===== src/rtl/pc_pkg.sv =====
// rtl/pc_pkg.sv - shared codes, state encoding and default vectors for the PC unit
package pc_pkg;

  // Request codes on Branch; every other value is a sequential/branch request
  localparam logic [2:0] BR_JR = 3'b111;
  localparam logic [2:0] BR_J  = 3'b011;

  // RUN fetches normally; TRAP is the single bubble cycle after an exception entry
  typedef enum logic {
    RUN  = 1'b0,
    TRAP = 1'b1
  } pc_state_e;

  localparam logic [31:0] DEF_RESET_VECTOR = 32'h0000_3000;
  localparam logic [31:0] DEF_EXC_VECTOR   = 32'h0000_4180;

endpackage


===== src/rtl/pc_next_calc.sv =====
// rtl/pc_next_calc.sv - combinational candidate next-PC values and jr alignment flag
module pc_next_calc #(
  parameter int WIDTH = 32
) (
  input  logic [WIDTH-1:0] i_pc,
  input  logic [WIDTH-1:0] i_address,
  input  logic [25:0]      i_jump_target,
  input  logic [WIDTH-1:0] i_jr_target,
  output logic [WIDTH-1:0] o_seq,
  output logic [WIDTH-1:0] o_br_target,
  output logic [WIDTH-1:0] o_j_target,
  output logic [WIDTH-1:0] o_jr_target,
  output logic             o_jr_misaligned
);

  logic [WIDTH-1:0] w_seq;

  assign w_seq = i_pc + WIDTH'(4);
  assign o_seq = w_seq;

  // Word offset scaled to bytes; the top two offset bits fall off and the sum wraps
  assign o_br_target = w_seq + (i_address << 2);

  // j keeps the region bits of the sequential PC; at WIDTH=28 there are none left
  generate
    if (WIDTH > 28) begin : g_region
      assign o_j_target = {w_seq[WIDTH-1:28], i_jump_target, 2'b00};
    end else begin : g_no_region
      assign o_j_target = {i_jump_target, 2'b00};
    end
  endgenerate

  // Low bits are cleared for the non-trapping path; the flag drives the trap path
  assign o_jr_target     = {i_jr_target[WIDTH-1:2], 2'b00};
  assign o_jr_misaligned = (i_jr_target[1:0] != 2'b00);

endmodule


===== src/rtl/pc_unit.sv =====
// rtl/pc_unit.sv - program counter with stall, exception entry, eret and jr alignment trap
module pc_unit
  import pc_pkg::*;
#(
  parameter int               WIDTH        = 32,
  parameter logic [WIDTH-1:0] RESET_VECTOR = WIDTH'(DEF_RESET_VECTOR),
  parameter logic [WIDTH-1:0] EXC_VECTOR   = WIDTH'(DEF_EXC_VECTOR),
  parameter bit               CHECK_ALIGN  = 1'b1
) (
  input  logic             Clk,
  input  logic             PcReSet,
  input  logic             Stall,
  input  logic             PcSel,
  input  logic [2:0]       Branch,
  input  logic [WIDTH-1:0] Address,
  input  logic [25:0]      JumpTarget,
  input  logic [WIDTH-1:0] JrTarget,
  input  logic             Exc,
  input  logic             Eret,
  output logic [WIDTH-1:0] NEWPC,
  output logic [WIDTH-1:0] EPC,
  output logic [WIDTH-1:0] BadVAddr,
  output logic             AdEL,
  output logic             PcValid
);

  pc_state_e        r_state;
  pc_state_e        w_state_nxt;
  logic [WIDTH-1:0] r_pc, r_epc, r_bad;
  logic             r_adel;
  logic [WIDTH-1:0] w_pc_nxt, w_epc_nxt, w_bad_nxt;
  logic             w_adel_nxt;
  logic [WIDTH-1:0] w_seq, w_br_target, w_j_target, w_jr_target;
  logic             w_jr_misaligned;
  logic             w_adel_trap;
  logic             w_enter_trap;

  pc_next_calc #(.WIDTH(WIDTH)) u_next (
    .i_pc            (r_pc),
    .i_address       (Address),
    .i_jump_target   (JumpTarget),
    .i_jr_target     (JrTarget),
    .o_seq           (w_seq),
    .o_br_target     (w_br_target),
    .o_j_target      (w_j_target),
    .o_jr_target     (w_jr_target),
    .o_jr_misaligned (w_jr_misaligned)
  );

  // A misaligned jr only traps if no higher-priority request (Exc, Eret, Stall) claims the cycle
  assign w_adel_trap  = CHECK_ALIGN && !Exc && !Eret && !Stall &&
                        (Branch == BR_JR) && w_jr_misaligned;
  assign w_enter_trap = (r_state == RUN) && (Exc || w_adel_trap);

  // State register
  always_ff @(posedge Clk) begin
    if (PcReSet) r_state <= RUN;
    else         r_state <= w_state_nxt;
  end

  // Next state: TRAP always falls back to RUN after one cycle
  always_comb begin
    w_state_nxt = r_state;
    case (r_state)
      RUN:     if (w_enter_trap) w_state_nxt = TRAP;
      TRAP:    w_state_nxt = RUN;
      default: w_state_nxt = RUN;
    endcase
  end

  // Next-PC selection by priority; TRAP ignores every request and holds the vector
  always_comb begin
    w_pc_nxt   = r_pc;
    w_epc_nxt  = r_epc;
    w_bad_nxt  = r_bad;
    w_adel_nxt = 1'b0;
    if (r_state == RUN) begin
      if (w_enter_trap) begin
        w_epc_nxt = r_pc;
        w_pc_nxt  = EXC_VECTOR;
        if (w_adel_trap) begin
          w_bad_nxt  = JrTarget;
          w_adel_nxt = 1'b1;
        end
      end else if (Eret) begin
        w_pc_nxt = r_epc;
      end else if (Stall) begin
        w_pc_nxt = r_pc;
      end else if (Branch == BR_JR) begin
        w_pc_nxt = w_jr_target;
      end else if (Branch == BR_J) begin
        w_pc_nxt = w_j_target;
      end else if (PcSel) begin
        w_pc_nxt = w_br_target;
      end else begin
        w_pc_nxt = w_seq;
      end
    end
  end

  // Datapath registers; reset overrides Stall and everything else
  always_ff @(posedge Clk) begin
    if (PcReSet) begin
      r_pc   <= RESET_VECTOR;
      r_epc  <= '0;
      r_bad  <= '0;
      r_adel <= 1'b0;
    end else begin
      r_pc   <= w_pc_nxt;
      r_epc  <= w_epc_nxt;
      r_bad  <= w_bad_nxt;
      r_adel <= w_adel_nxt;
    end
  end

  // Outputs: fetch is invalid only during the trap bubble
  always_comb begin
    NEWPC    = r_pc;
    EPC      = r_epc;
    BadVAddr = r_bad;
    AdEL     = r_adel;
    PcValid  = (r_state == RUN);
  end

endmodule

===== config.mk =====
export PLATFORM = ihp-sg13g2
export DESIGN_NAME = pc_unit
export DESIGN_NICKNAME = d
export VERILOG_FILES = /design/src/rtl/pc_pkg.sv /design/src/rtl/pc_next_calc.sv /design/src/rtl/pc_unit.sv
export SDC_FILE = /design/constraint.sdc
export NUM_CORES = 1
export LEC_CHECK = 0
export BUFFER_PORTS_ARGS = -buffer_cell sg13g2_buf_2
export CORE_MARGIN = 20
export CORE_UTILIZATION = 55
export CTS_CLUSTER_SIZE = 8
export DETAILED_ROUTE_END_ITERATION = 6
export PLACE_DENSITY_LB_ADDON = 0.05
export SLEW_MARGIN = 0
export SYNTH_ARGS = -nofsm -noshare
export SYNTH_HDL_FRONTEND = slang
export SYNTH_HIERARCHICAL = 1
export SYNTH_SLANG_ARGS = --single-unit

===== constraint.sdc =====
create_clock -name Clk -period 3.9 [get_ports Clk]
set_input_delay 0.78 -clock Clk [delete_from_list [all_inputs] [get_ports Clk]]
set_output_delay 0.78 -clock Clk [all_outputs]
set_load 0.05 [all_outputs]

# After elaboration in Yosys (flattened, before gate mapping)
# Cells that the tools add are included.
# W data, S select, Z words.
[word_totals]
reg_bits = 98
in_bits = 99
wordCells = 35
[classes]
addsub = 2
n_eq_ne = 3
muxes = 9
n_bitwise = 2
n_reduce_logical = 14
[op_table]
columns = ["op", "count"]
rows = [
  ["$mux W32", 6],
  ["$add A32 B3 Y32 const B", 1],
  ["$add A32 B32 Y32", 1],
  ["$logic_and A1 B1 Y1", 5],
  ["$reduce_and A2 Y1", 2],
  ["$eq A3 B2 Y1 const B", 1],
  ["$eq A3 B3 Y1 const B", 1],
  ["$logic_not A1 Y1", 3],
  ["$ne A3 B1 Y1 const B", 1],
  ["$reduce_and A3 Y1", 1],
  ["$reduce_or A3 Y1", 1],
  ["$mux W1", 2],
  ["$not A1 Y1", 2],
  ["$pmux W1 S2", 1],
  ["$reduce_bool A2 Y1", 1],
  ["$logic_or A1 B1 Y1", 1],
]

# Longest topological paths before layout
[logic_depth]
ltp_word = 9
ltp_mapped = 22
depth_no_buf = 17

# Hierarchy
# Netlist, hierarchy kept.
[modules_own_cells]
columns = ["mod", "instances", "cells_per_inst", "area_per_inst_um2", "seq_area_each_um2"]
rows = [
  ["pc_unit", 1, 610, 10772.8, 4800.9],
  ["pc_next_calc", 1, 691, 6973.8, 0.0],
]

# Least setup slack after synthesis
# Ideal clock, no wire load.
[synth_path]
path_kind = "input port to flip-flop"
start = "input port Address[1]"
end = "register r_pc[30] (netlist: NEWPC[30])"
arrival_ns = 3.182
required_time_ns = 3.761
slack_ns = 0.579
cell_stages = 18
path_buffers = 2
path_cell_list = "buf_1 -> o21ai_1 -> a221oi_1 -> o21ai_1 -> buf_4 -> a221oi_1 -> a22oi_1 -> a221oi_1 -> a221oi_1 -> a221oi_1 -> a21oi_1 -> o21ai_1 -> and3_1 -> a221oi_1 -> xnor2_1 -> a221oi_1 -> or3_1 -> a221oi_1"
[synth_between]
elab_chain_cells = 7
[synth_rtl]
columns = ["element", "line_no", "text"]
rows = [
  ["from (decl)", "pc_unit.sv:15", "input logic [WIDTH-1:0] Address,"],
  ["$add A32 B32 Y32", "pc_next_calc.sv:22", "assign o_br_target = w_seq + (i_address << 2);"],
  ["via w_br_target[30]", "pc_unit.sv:33", "logic [WIDTH-1:0] w_seq, w_br_target, w_j_target, w_jr_target;"],
  ["$mux W32", "pc_unit.sv:93", "end else if (PcSel) begin"],
  ["$mux W32", "pc_unit.sv:91", "end else if (Branch == BR_J) begin"],
  ["$mux W32", "pc_unit.sv:89", "end else if (Branch == BR_JR) begin"],
  ["$mux W32", "pc_unit.sv:87", "end else if (Stall) begin"],
  ["$mux W32", "pc_unit.sv:85", "end else if (Eret) begin"],
  ["$mux W32", "pc_unit.sv:78", "if (w_enter_trap) begin"],
  ["to (signal assigned)", "pc_unit.sv:109", "r_pc <= w_pc_nxt;"],
  ["to (decl)", "pc_unit.sv:29", "logic [WIDTH-1:0] r_pc, r_epc, r_bad;"],
]
# The timed path passes the listed nets, and every way through them passes these cells. The select of a mux whose other input is x is not followed.
# A chain may end at the register's enable or synchronous reset.

# Worst setup path after layout
[layout_path]
start = "register r_pc[3] (netlist: NEWPC[3])"
end = "register r_pc[30] (netlist: NEWPC[30])"
[layout_between]
elab_chain_cells = 8
[layout_rtl]
columns = ["element", "line_no", "text"]
rows = [
  ["$add A32 B3 Y32", "pc_next_calc.sv:18", "assign w_seq = i_pc + WIDTH'(4);"],
  ["$add A32 B32 Y32", "pc_next_calc.sv:22", ""],
  ["via w_br_target[30]", "pc_unit.sv:33", ""],
  ["$mux W32", "pc_unit.sv:93", ""],
  ["$mux W32", "pc_unit.sv:91", ""],
  ["$mux W32", "pc_unit.sv:89", ""],
  ["$mux W32", "pc_unit.sv:87", ""],
  ["$mux W32", "pc_unit.sv:85", ""],
  ["$mux W32", "pc_unit.sv:78", ""],
]
# The timed path passes the listed nets, and every way through them passes these cells. The select of a mux whose other input is x is not followed.

==> impl_metrics.csv <==
group,metric,value,unit
layout,syn_to_final_growth,14.2,%
layout,seq_area,4800,sq um
logic_synthesis,synthXorXnorAreaFrac,8.42,%
critical_path,critical_path_class,"reg2reg",
floorplan,die_w,220,um
layout,fin_area,20300,sq um
route,ant_nets,0,
logic_synthesis,netlist_instances,1301,
clocking,holdBufCountCts,0,
logic_synthesis,ys_top_cells_by_area,"dfrbpq_1, mux2_1, xnor2_1",
job,max_cap_viol_count,0,
placement,dp.cells,1541,
route,drtIter0Drc,524,
floorplan,start_util,57.0,%
logic_synthesis,synth-compound-area-share,17.7,%
critical_path,r2r-start,"NEWPC[3]",
logic_synthesis,syn_avg_cell_area,13.6,sq um
run_status,violations,"max-fanout violations",
critical_path,crit_path_cell_trace,"and4_1 -> buf_1 -> nand2_1 -> a22oi_1 -> a221oi_1 -> or4_1 -> a221oi_1 -> a221oi_1 -> a221oi_1 -> a21oi_1 -> o21ai_1 -> and3_1 -> a221oi_1 -> xnor2_1 -> a221oi_1 -> or3_1 -> a221oi_1",
placement,port_buffers,194,
route,wl_per_cell,26.6,um
timing,post-route-min-period,3.56,ns
layout,drive_gt1_share,18.0,%
floorplan,ios,197,
route,post_drt_via_cell_ratio,6.08,
floorplan,num_rows,46,
logic_synthesis,ys.flop_type,"dfrbpq_1",
logic_synthesis,synth_seq_area_share,27.1,%
timing,rsz0062_at_grt,"no",
layout,num_antenna_cells,0,
route,finalWirelength,41.8,mm
clocking,cts_buffer_depth,2,
logic_synthesis,synth_area,17700,sq um
logic_synthesis,yosys.area.top_type_share,27.1,%
power_and_ir_drop,p_total,0.00286,W
critical_path,critPathSlowestCell,"a221oi_1",
clocking,h-tree-depth,4,
placement,gp_congestion,0.598,
critical_path,arrival,3.71,ns
floorplan,dieArea,48200,sq um
clocking,clock_sinks,98,
grt,grt_max_degree,17,
critical_path,reg2reg_to,"NEWPC[30]",
layout,fin_nets,1659,
placement,dpl_cell_area,19400,sq um
clocking,cts.clk_slew.worst_paths,0.03,ns
run_status,status,"finished, violations left",
hold_path,worstHoldPathCells,2,
layout,stdcell_count,1572,
logic_synthesis,synth_cell_type_count,40,
layout,fillCellCount,1731,
clocking,worstSkewPairLatency,0.30,ns
critical_path,crit_required,4.06,ns
power_and_ir_drop,peakVddDrop,5.47,mV
grt,grt_pass1_wl,64.4,mm
placement,dp_hpwl,34.6,mm
clocking,root_buffer,"buf_8",
timing,finalCritPeriodShare,91.2,%
timing,drv_fanout,1,
hold_path,hold_path.class,"reg2reg",
grt,grt_overflow,0,
floorplan,core_area,31100,sq um
hold_path,min_from,"BadVAddr[0]",
clocking,cts_tree,"done",
logic_synthesis,synthTopCellsByCount,"buf_1, nand2_1, mux2_1, dfrbpq_1, nor2b_1",
floorplan,num_tap_cells,0,
layout,multiInputGateArea,10900,sq um
grt,antenna_found_initial,0,
power_and_ir_drop,leakage,766,nW
logic_synthesis,synth-simple-area-share,24.8,%
critical_path,path_max_fanout,8,
critical_path,start_kind,"register",
critical_path,reg2regPathDepth,17,
clocking,postCtsSetupBuffers,0,
hold_path,hold_end,"BadVAddr[0]",
grt,grt_pass1_vias,9645,
clocking,ctsResizeCount,0,
clocking,numCtsBuffers,17,
timing,timing.setup.tns,0,ns
logic_synthesis,synth_comb_area_leader,"simple AND/OR/NAND/NOR gates",
route,num_vias,9558,
logic_synthesis,ys_seq_elements,98,
logic_synthesis,ys_warn_count,4,
critical_path,critPathMostFrequentCell,"a221oi_1",
timing,finalHoldViolations,0,
floorplan,dieHeight,220,um
timing,tightest_slew,0.476,ns
logic_synthesis,yosysMostFrequentCell,"buf_1",
critical_path,slowest_delay,0.34,ns
critical_path,reg2reg_slack,0.34,ns
route,drt-pass1-iter-count,4,
timing,drv_slew,0,
timing,slew_headroom,81.0,%
route,drc,0,
logic_synthesis,muxShareOfSynthArea,10.4,%
timing,fmax,281,MHz
logic_synthesis,synth_top_area_cell,"dfrbpq_1",
timing,fin_skew,0.00305,ns
critical_path,end_kind,"register",
power_and_ir_drop,p_per_area,141,nW/um^2
grt,grtUsageTotal,11.5,%
timing,setup_viol,0,
metrics by stage:
stage | hold slack (ns) | setup WS, ns | util, %
after detailed placement | 0.294 | 0.140 | 62.5
after global routing | 0.312 | 0.0406 | 65.1
after global placement | 0.290 | 0.228 | 62.5
after floorplan | 0.422 | 0.579 | -
final | 0.302 | 0.342 | 65.1
after CTS | 0.303 | 0.330 | 65.1
worst max path at each step:
stage,from,endpoint,slack (ns),cells past startpoint
floorplan,Address[1],NEWPC[30],0.58,18
global placement,Address[0],NEWPC[30],0.23,17
detailed placement,Address[1],NEWPC[30],0.14,17
CTS,NEWPC[3],NEWPC[30],0.33,17
global route,NEWPC[4],NEWPC[30],0.04,17
finish,NEWPC[3],NEWPC[30],0.34,17
metal layers:
| layer | share of wire [%] | routed length, um | up-vias | track usage, % |
|---|---|---|---|---|
| Metal1 | - | - | 4944 | - |
| Metal2 | 48 | 20100 | 4347 | 27.0 |
| Metal3 | 49 | 20300 | 265 | 19.5 |
| Metal4 | 3.2 | 1350 | 2 | 0.0733 |
| Metal5 | 0.16 | 66 | - | 0.0649 |
where the power goes:
group | internal, W | switching [W]
Combinational | 0.000209 | 0.000294
Sequential | 0.00139 | 0.0000185
Clock | 0.000625 | 0.000325
state kept, by name, indices dropped and copies added (netlist names):
register and flops:
AdEL 1, BadVAddr 32, EPC 32, NEWPC 32, r_state 1
critical path: cells and delay by family (launching register included):
kind / cells / cell delay [ns]
flip-flops: 1 / 0.26
buffers and inverters: 1 / 0.20
AO/OA/AOI/OAI: 10 / 1.76
AND/OR/NAND/NOR: 5 / 1.09
XOR/XNOR: 1 / 0.11
logic make-up (layout without fill, tap and decap cells):
kind of cell	count (synthesis)	in the layout
buf+inv	238	409
simple gates	483	483
mux	102	102
xor+xnor	103	103
other cells	2	102
compound gates	275	275
flops	98	98
final cells by class:
| cell class | count | area share, % |
|---|---|---|
| multi-input combinational | 963 | 53.7 |
| sequential | 98 | 23.7 |
| timing repair buffer | 333 | 13.7 |
| clock buffer | 17 | 3.70 |
| tie | 102 | 3.65 |
| inverter | 45 | 1.24 |
| clock inverter | 14 | 0.376 |
cells in the final DEF, fill, tap and decap left out, drive strengths merged, types with 4 or more instances in the layout:
| master | n |
|---|---|
| buf | 350 |
| nor2 | 68 |
| a221oi | 66 |
| a21oi | 91 |
| or4 | 5 |
| xor2 | 22 |
| tielo | 4 |
| nand2 | 160 |
| and2 | 22 |
| xnor2 | 81 |
| o21ai | 59 |
| nor2b | 89 |
| nand4 | 19 |
| dfrbpq | 98 |
| mux2 | 102 |
| inv | 59 |
| tiehi | 98 |
| and4 | 7 |
| nor3 | 19 |
| a22oi | 49 |
| nor4 | 11 |
| and3 | 15 |
| nand3 | 21 |
| nand2b | 10 |
| a21o | 10 |
| or3 | 25 |
| or2 | 10 |
No activity file was read; power rests on OpenSTA's default activity.
